[src/rtl/seq_mult16_if.sv]
// rtl/seq_mult16_if.sv - operand/result bundle for the 16x16 sequential multiplier
// Signals: start, a[15:0], b[15:0] (requester -> multiplier);
//          p[31:0], busy, done (multiplier -> requester).
// master: the requesting side, slave: the multiplier.
interface seq_mult16_if;
  logic        start;
  logic [15:0] a;
  logic [15:0] b;
  logic [31:0] p;
  logic        busy;
  logic        done;

  modport master (
    output start, a, b,
    input  p, busy, done
  );

  modport slave (
    input  start, a, b,
    output p, busy, done
  );
endinterface

[src/rtl/seq_mult16.sv]
// rtl/seq_mult16.sv - unsigned 16x16 shift-add multiplier, one step per clock
// Ports: clk  - sole clock, rising edge
//        rst  - asynchronous active-high reset
//        bus  - seq_mult16_if.slave: start/a/b in, p/busy/done out
module seq_mult16 (
  input  logic         clk,
  input  logic         rst,
  seq_mult16_if.slave  bus
);

  typedef enum logic [1:0] {
    S_IDLE = 2'd0,
    S_BUSY = 2'd1,
    S_DONE = 2'd2
  } state_t;

  state_t      state_q, state_d;
  logic [4:0]  cnt_q, cnt_d;
  logic [15:0] mcand_q, mcand_d;
  logic [15:0] acc_hi_q, acc_hi_d;
  logic [15:0] acc_lo_q, acc_lo_d;
  logic [31:0] p_q, p_d;

  // 17-bit partial sum: bit 16 is the carry-out, which is shifted into
  // acc_hi[15] rather than dropped, so 0xFFFF*0xFFFF stays exact.
  logic [16:0] sum;
  logic [31:0] step;

  always_comb begin
    sum  = {1'b0, acc_hi_q} + (acc_lo_q[0] ? {1'b0, mcand_q} : 17'd0);
    step = {sum, acc_lo_q[15:1]};
  end

  always_ff @(posedge clk or posedge rst) begin
    if (rst) begin
      state_q  <= S_IDLE;
      cnt_q    <= 5'd0;
      mcand_q  <= 16'd0;
      acc_hi_q <= 16'd0;
      acc_lo_q <= 16'd0;
      p_q      <= 32'd0;
    end else begin
      state_q  <= state_d;
      cnt_q    <= cnt_d;
      mcand_q  <= mcand_d;
      acc_hi_q <= acc_hi_d;
      acc_lo_q <= acc_lo_d;
      p_q      <= p_d;
    end
  end

  always_comb begin
    state_d  = state_q;
    cnt_d    = cnt_q;
    mcand_d  = mcand_q;
    acc_hi_d = acc_hi_q;
    acc_lo_d = acc_lo_q;
    p_d      = p_q;

    case (state_q)
      S_BUSY: begin
        // start is deliberately not looked at here: requests while busy are ignored
        {acc_hi_d, acc_lo_d} = step;
        cnt_d = cnt_q + 5'd1;
        if (cnt_q == 5'd15) begin
          p_d     = step;
          state_d = S_DONE;
        end
      end
      default: begin
        // IDLE and DONE both accept a new request; DONE otherwise falls to IDLE
        if (bus.start) begin
          mcand_d  = bus.a;
          acc_lo_d = bus.b;
          acc_hi_d = 16'd0;
          cnt_d    = 5'd0;
          state_d  = S_BUSY;
        end else begin
          state_d  = S_IDLE;
        end
      end
    endcase
  end

  assign bus.p    = p_q;
  assign bus.busy = (state_q == S_BUSY);
  assign bus.done = (state_q == S_DONE);

endmodule

[src/flat_wrapper.sv]
// flat-port wrapper written by rule: the top's interface ports become plain ports
module seq_mult16_flat 
  (clk, rst, bus_start, bus_a, bus_b, bus_p, bus_busy, bus_done);
  seq_mult16_if bus_i ();
  input  logic clk;
  input  logic rst;
  input wire logic [$bits(bus_i.start)-1:0] bus_start;
  input wire logic [$bits(bus_i.a)-1:0] bus_a;
  input wire logic [$bits(bus_i.b)-1:0] bus_b;
  output wire logic [$bits(bus_i.p)-1:0] bus_p;
  output wire logic [$bits(bus_i.busy)-1:0] bus_busy;
  output wire logic [$bits(bus_i.done)-1:0] bus_done;
  assign bus_i.start = bus_start;
  assign bus_i.a = bus_a;
  assign bus_i.b = bus_b;
  assign bus_p = bus_i.p;
  assign bus_busy = bus_i.busy;
  assign bus_done = bus_i.done;
  seq_mult16 u_core (.clk(clk), .rst(rst), .bus(bus_i));
endmodule
[config.mk]
export PLATFORM = ihp-sg13g2
export DESIGN_NAME = seq_mult16_flat
export DESIGN_NICKNAME = d
export VERILOG_FILES = /design/src/rtl/seq_mult16_if.sv /design/src/rtl/seq_mult16.sv /design/src/flat_wrapper.sv
export SDC_FILE = /design/constraint.sdc
export NUM_CORES = 1
export LEC_CHECK = 0
export BUFFER_PORTS_ARGS = -buffer_cell sg13g2_buf_2
export CAP_MARGIN = 20
export CORE_ASPECT_RATIO = 0.9
export CORE_MARGIN = 25
export CORE_UTILIZATION = 59
export CTS_BUF_LIST = sg13g2_buf_8
export CTS_CLUSTER_SIZE = 7
export DETAILED_ROUTE_END_ITERATION = 16
export MAX_ROUTING_LAYER = Metal4
export PLACE_DENSITY = 0.89
export SLEW_MARGIN = 20
export SYNTH_ARGS = -nofsm -noshare
export SYNTH_HDL_FRONTEND = slang
export SYNTH_SLANG_ARGS = --single-unit
export TNS_END_PERCENT = 1
[constraint.sdc]
create_clock -name clk -period 2.6 [get_ports clk]
set_clock_uncertainty 0.1 [all_clocks]
set_input_delay 0.26 -clock clk [delete_from_list [all_inputs] [get_ports clk]]
set_output_delay 0.26 -clock clk [all_outputs]
set_load 0.005 [all_outputs]
### Word-level counts from Yosys, hierarchy flattened

Index checks and enable logic that the tools add are counted.

* register bits after elaboration: 87
* latch bits: 0
* bits in writable memories: 0
* bits in read-only memories: 0
* output and inout port bits: 34
* logic and storage cells: 26
* memories kept: 0

* add/sub/neg operators: 2
* $mul: 0
* divide/modulo/power cells: 0
* $lt $le $gt $ge: 0
* eq/ne operators: 4
* shifts and indexed selects: 0
* multiplexer cells: 10
* bitwise gates (word level): 1
* reduce and logical (&&, ||, !) cells: 3

Operator list (count)
* $mux W16: 5
* $add A16 B17 Y17: 1
* $mux W5: 2
* $add A5 B1 Y5 const B: 1
* $eq A5 B4 Y1 const B: 1
* $mux W2: 2
* $reduce_and A2 Y1: 2
* $eq A2 B1 Y1 const B: 1
* $eq A2 B2 Y1 const B: 1
* $ne A2 B1 Y1 const B: 1
* $reduce_bool A2 Y1: 1
* $mux W1: 1
* $not A1 Y1: 1

### Depth between registers and ports, before layout

* depth in word-level cells: 3
* gate-level depth with buffers: 13
* mapped depth without buffers: 11

### Least setup slack after synthesis

No wires, ideal clock.

* path type: flip-flop to flip-flop
* start: reg u_core.acc_hi_q[4]
* end: reg u_core.acc_hi_q[14]
* library setup time: 0.122 ns
* arrival time: 1.624 ns
* required time: 2.378 ns
* setup slack: 0.754 ns
* stages on the path, launching flop included: 14
* buffers on the path: 2
* clock period less this slack: 1.846 ns
* path through: dfrbpq_1 -> buf_16 -> a22oi_1 -> o21ai_1 -> a21oi_1 -> a22oi_1 -> nand4_1 -> nand4_1 -> buf_4 -> a221oi_1 -> a21o_1 -> nand4_1 -> xor2_1 -> mux2_1

* cells in the longest elaborated chain, start to end: 2

Ends and longest elaborated chain
* from (decl): RTL line seq_mult16.sv:20 `logic [15:0] acc_hi_q, acc_hi_d;`
* from (signal assigned): RTL line seq_mult16.sv:46 `acc_hi_q <= acc_hi_d;`
* $add A16 B17 Y17: RTL line seq_mult16.sv:30 `sum = {1'b0, acc_hi_q} + (acc_lo_q[0] ? {1'b0, mcand_q} : 17'd0);`
* $mux W16: RTL line seq_mult16.sv:60 `case (state_q)`

Every way passes these cells.
A chain may end at the register's enable or synchronous reset.

### Final worst setup path

* start: reg u_core.acc_hi_q[8]
* end: reg u_core.acc_hi_q[14]

Same word-level chain as after synthesis.

==> out/metrics.csv <==
stage,metric,value,unit
worst_hold_path,hold_start,bus_a[6],
floorplan,start_util,0.6210,
logic_synthesis,yosysTopAreaCellShare,0.4941,
layout,drive_above_1_share,0.1499,
critical_path,slowest_delay,320,ps
layout,nNetsFinal,635,
sta,setup_viol,0,
power_and_ir_drop,pwr-share-comb,0.327,
place,io_buffers,68,
power_and_ir_drop,power.total,5.801,mW
layout,post-route-util,0.6914,
grt,antenna_found_initial,0,
power_and_ir_drop,p_sw,1.721,mW
routing,drc,0,
place,dpl_cell_area,9154,um^2
floorplan,dieArea,29230,um^2
grt,grtUsageTotal,0.1053,
sta,hold_ws,121.4,ps
worst_hold_path,hold_path.class,input pin to register,
clock_tree,clock_sinks,87,
sta,min_period_over_period,0.8524,
place,dp_hpwl,12290,um
floorplan,die-height,164.7,um
layout,multi_input_area,3814,um^2
floorplan,tap_cells,0,
grt,grt_max_degree,17,
critical_path,critical_path_required,2610,ps
clock_tree,htree_levels,4,
routing,postRouteAntennaNets,0,
sta,drv_fanout,1,
power_and_ir_drop,irDropWorstVdd,5.303,mV
sta,grt_setup_unrepaired,false,
grt,grt_pass1_vias,3886,
critical_path,crit_top_cell,nand4_1,
power_and_ir_drop,p_int,4.079,mW
power_and_ir_drop,power_frac_seq,0.529,
routing,vias_per_cell,6.427,
floorplan,core,13890,um^2
grt,grt-ovfl-total,0,
logic_synthesis,avgSynthCellArea,17.11,um^2
power_and_ir_drop,pwr-share-clk,0.144,
clock_tree,cts-buffers-inserted,17,
layout,area_growth,11.34,%
layout,diodes,0,
place,pre_cts_ws,435.8,ps
routing,detail_route.first_pass.iterations,4,
sta,timing.fmax,451.2,MHz
worst_hold_path,holdPathEnd,u_core.mcand_q[6]$_DFFE_PP0P_,
layout,stdcell_area,9604,um^2
logic_synthesis,synth_cell_types,30,
grt,grt_pass1_wl,25370,um
place,dp_cells,581,
routing,routedWlPerCell,26.25,um
power_and_ir_drop,swShare,0.2966,
clock_tree,path_clk_slew,30,ps
clock_tree,cts_tree,done,
routing,wl,15940,um
critical_path,worstSetupPathType,register to register,
floorplan,die_w,177.5,um
clock_tree,clk-insertion-delay-late,230,ps
clock_tree,cts_hold_buf,0,
critical_path,r2r_start,u_core.acc_hi_q[8]$_DFFE_PP0P_,
power_and_ir_drop,leakage,329.8,nW
routing,metal3WireLength,6730,um
outcome,violations,max-fanout violations,
clock_tree,root_buffer,buf_8,
sta,report.final.slew_viol_count,0,
critical_path,cp_max_fo,8,
floorplan,rows,29,
routing,wl_metal2,8559,um
sta,finalWorstSetupSlack,383.8,ps
power_and_ir_drop,p_per_area,604.0,nW/um^2
clock_tree,post-cts-setup-buffer-count,0,
layout,seq_area,4262,um^2
flow_run,cap_violations,0,
critical_path,worstSetupStartpointType,register,
critical_path,critPathArrivalTime,2230,ps
logic_synthesis,synth.net_count,539,
sta,slew_headroom,0.8554,
sta,finalSetupTns,0,ps
layout,fin_cells,607,
logic_synthesis,synth-seq-area-share,0.4941,
logic_synthesis,synth_area_leaders,"dfrbpq_1 (49%), mux2_1 (7.6%), o21ai_1 (6.0%)",
critical_path,r2r_setup_slack,380,ps
critical_path,rr_worst_depth,11,
outcome,status,"finished, violations left",
clock_tree,clock_path_buffers,2,
layout,n_fill_cell,652,
sta,hold_violations,0,
logic_synthesis,syn_area,8626,um^2
logic_synthesis,yosysTopAreaCell,dfrbpq_1,
critical_path,crit_chain,a22oi_1 > o21ai_1 > a21oi_1 > a22oi_1 > nand4_1 > nand4_1 > a221oi_1 > a21o_1 > nand4_1 > xor2_1 > mux2_1,
logic_synthesis,netlist_instances,504,
worst_hold_path,hold_depth,2,
critical_path,crit_path_end_kind,register,
routing,vias,3901,
routing,drtIter0Drc,223,
sta,post-route-min-period,2216,ps
floorplan,io-pin-count,69,
routing,highest_layer,Metal4,
critical_path,crit_slowest_cell,nand4_1,
clock_tree,cts_resized,0,
routing,dr_wl_metal4,645,um
logic_synthesis,synth_warnings,1,
place,gp_congestion,0.6041,
sta,worstMarginPinSlew,362.5,ps
logic_synthesis,ys_ff_latch,87,
critical_path,rr_endpoint,u_core.acc_hi_q[14]$_DFFE_PP0P_,
==> Yosys cell counts <==
master	number
dfrbpq_1	87
o21ai_1	57
nand2_1	51
a21oi_1	42
mux2_1	36
nor2_1	36
buf_1	25
nand3b_1	22
xnor2_1	20
nor2b_1	17
inv_1	13
and2_1	10
a22oi_1	9
buf_4	9
nand3_1	9
nand4_1	9
xor2_1	9
or2_1	8
a21o_1	6
nor3_1	5
and3_1	4
buf_8	4
nand2b_1	4
a221oi_1	3
buf_2	3
nor4_2	2
and4_1	1
buf_16	1
nor2_2	1
or4_1	1
==> final cells by class <==
cell class | count | share of cell area
Clock buffer | 17 | 0.04175
Clock inverter | 9 | 0.005101
Inverter | 13 | 0.007368
Multi-Input combinational cell | 362 | 0.3971
Sequential cell | 87 | 0.4438
Timing Repair Buffer | 119 | 0.1049
==> sequential cells by signal, indices dropped and copies added (netlist names) <==
signal	cells
u_core.state_q	2
u_core.mcand_q	16
u_core.acc_lo_q	16
u_core.acc_hi_q	16
u_core.bus.p	32
u_core.cnt_q	5
==> kinds of logic (layout without fill, tap and decap cells) <==
logic type | after synthesis | in the layout | share of synthesized area
and+or+nand+nor | 180 | 180 | 0.1883
AOI/OAI and AO/OA | 117 | 117 | 0.1293
DFF | 87 | 87 | 0.4941
buffers and inverters | 55 | 158 | 0.06374
muxes | 36 | 36 | 0.07573
xor gates and xnor gates | 29 | 29 | 0.04880
==> layer usage <==
| layer | vias up | GRT usage |
|---|---|---|
| Metal1 | 1990 | - |
| Metal2 | 1762 | 0.2022 |
| Metal3 | 149 | 0.1117 |
| Metal4 | 0 | 0 |
| Metal5 | - | - |
==> worst max-delay path by stage <==
stage	slack, ps	start	cells after the start	end
CTS	420	u_core.acc_hi_q[5]$_DFFE_PP0P_	11	u_core.acc_hi_q[14]$_DFFE_PP0P_
floorplan	530	rst	1	u_core.acc_hi_q[0]$_DFFE_PP0P_
global route	190	u_core.mcand_q[4]$_DFFE_PP0P_	11	u_core.bus.p[30]$_DFFE_PP0P_
global placement	520	u_core.acc_lo_q[0]$_DFFE_PP0P_	12	u_core.bus.p[30]$_DFFE_PP0P_
detailed placement	440	u_core.acc_hi_q[5]$_DFFE_PP0P_	11	u_core.acc_hi_q[14]$_DFFE_PP0P_
finish	380	u_core.acc_hi_q[8]$_DFFE_PP0P_	11	u_core.acc_hi_q[14]$_DFFE_PP0P_
==> power by group through the flow <==
stage,clock (mW),combinational (mW),sequential (mW)
2_1_floorplan,0,1.57,2.93
3_3_place_gp,0,1.80,3.05
3_5_place_dp,0,1.87,3.08
4_1_cts,0.847,1.90,3.07
5_1_grt,0.901,2.12,3.14
6_report,0.833,1.90,3.07
==> critical path: cells and delay by family (launching register included) <==
kind | cells | cell delay (ps)
AO/OA/AOI/OAI | 6 | 940
AND/OR/NAND/NOR | 3 | 510
flip-flops | 1 | 260
XOR/XNOR | 1 | 140
multiplexers | 1 | 130
==> cell usage in the layout, fill, tap and decap left out <==
master,Yosys,final
nor3_1,5,5
a21o_1,6,6
nand3_1,9,9
dfrbpq_1,87,87
nand4_1,9,9
nand2b_1,4,4
o21ai_1,57,57
and2_1,10,10
nand3b_1,22,22
or4_1,1,1
mux2_1,36,36
nor4_2,2,2
and4_1,1,1
xor2_1,9,9
buf_1,25,48
buf_2,3,70
nor2_2,1,1
buf_8,4,18
a21oi_1,42,42
inv_1,13,22
a22oi_1,9,9
xnor2_1,20,20
or2_1,8,8
nor2_1,36,36
nor2b_1,17,17
nand2_1,51,51
and3_1,4,4
a221oi_1,3,3
Power figures use the tool's default switching activity.
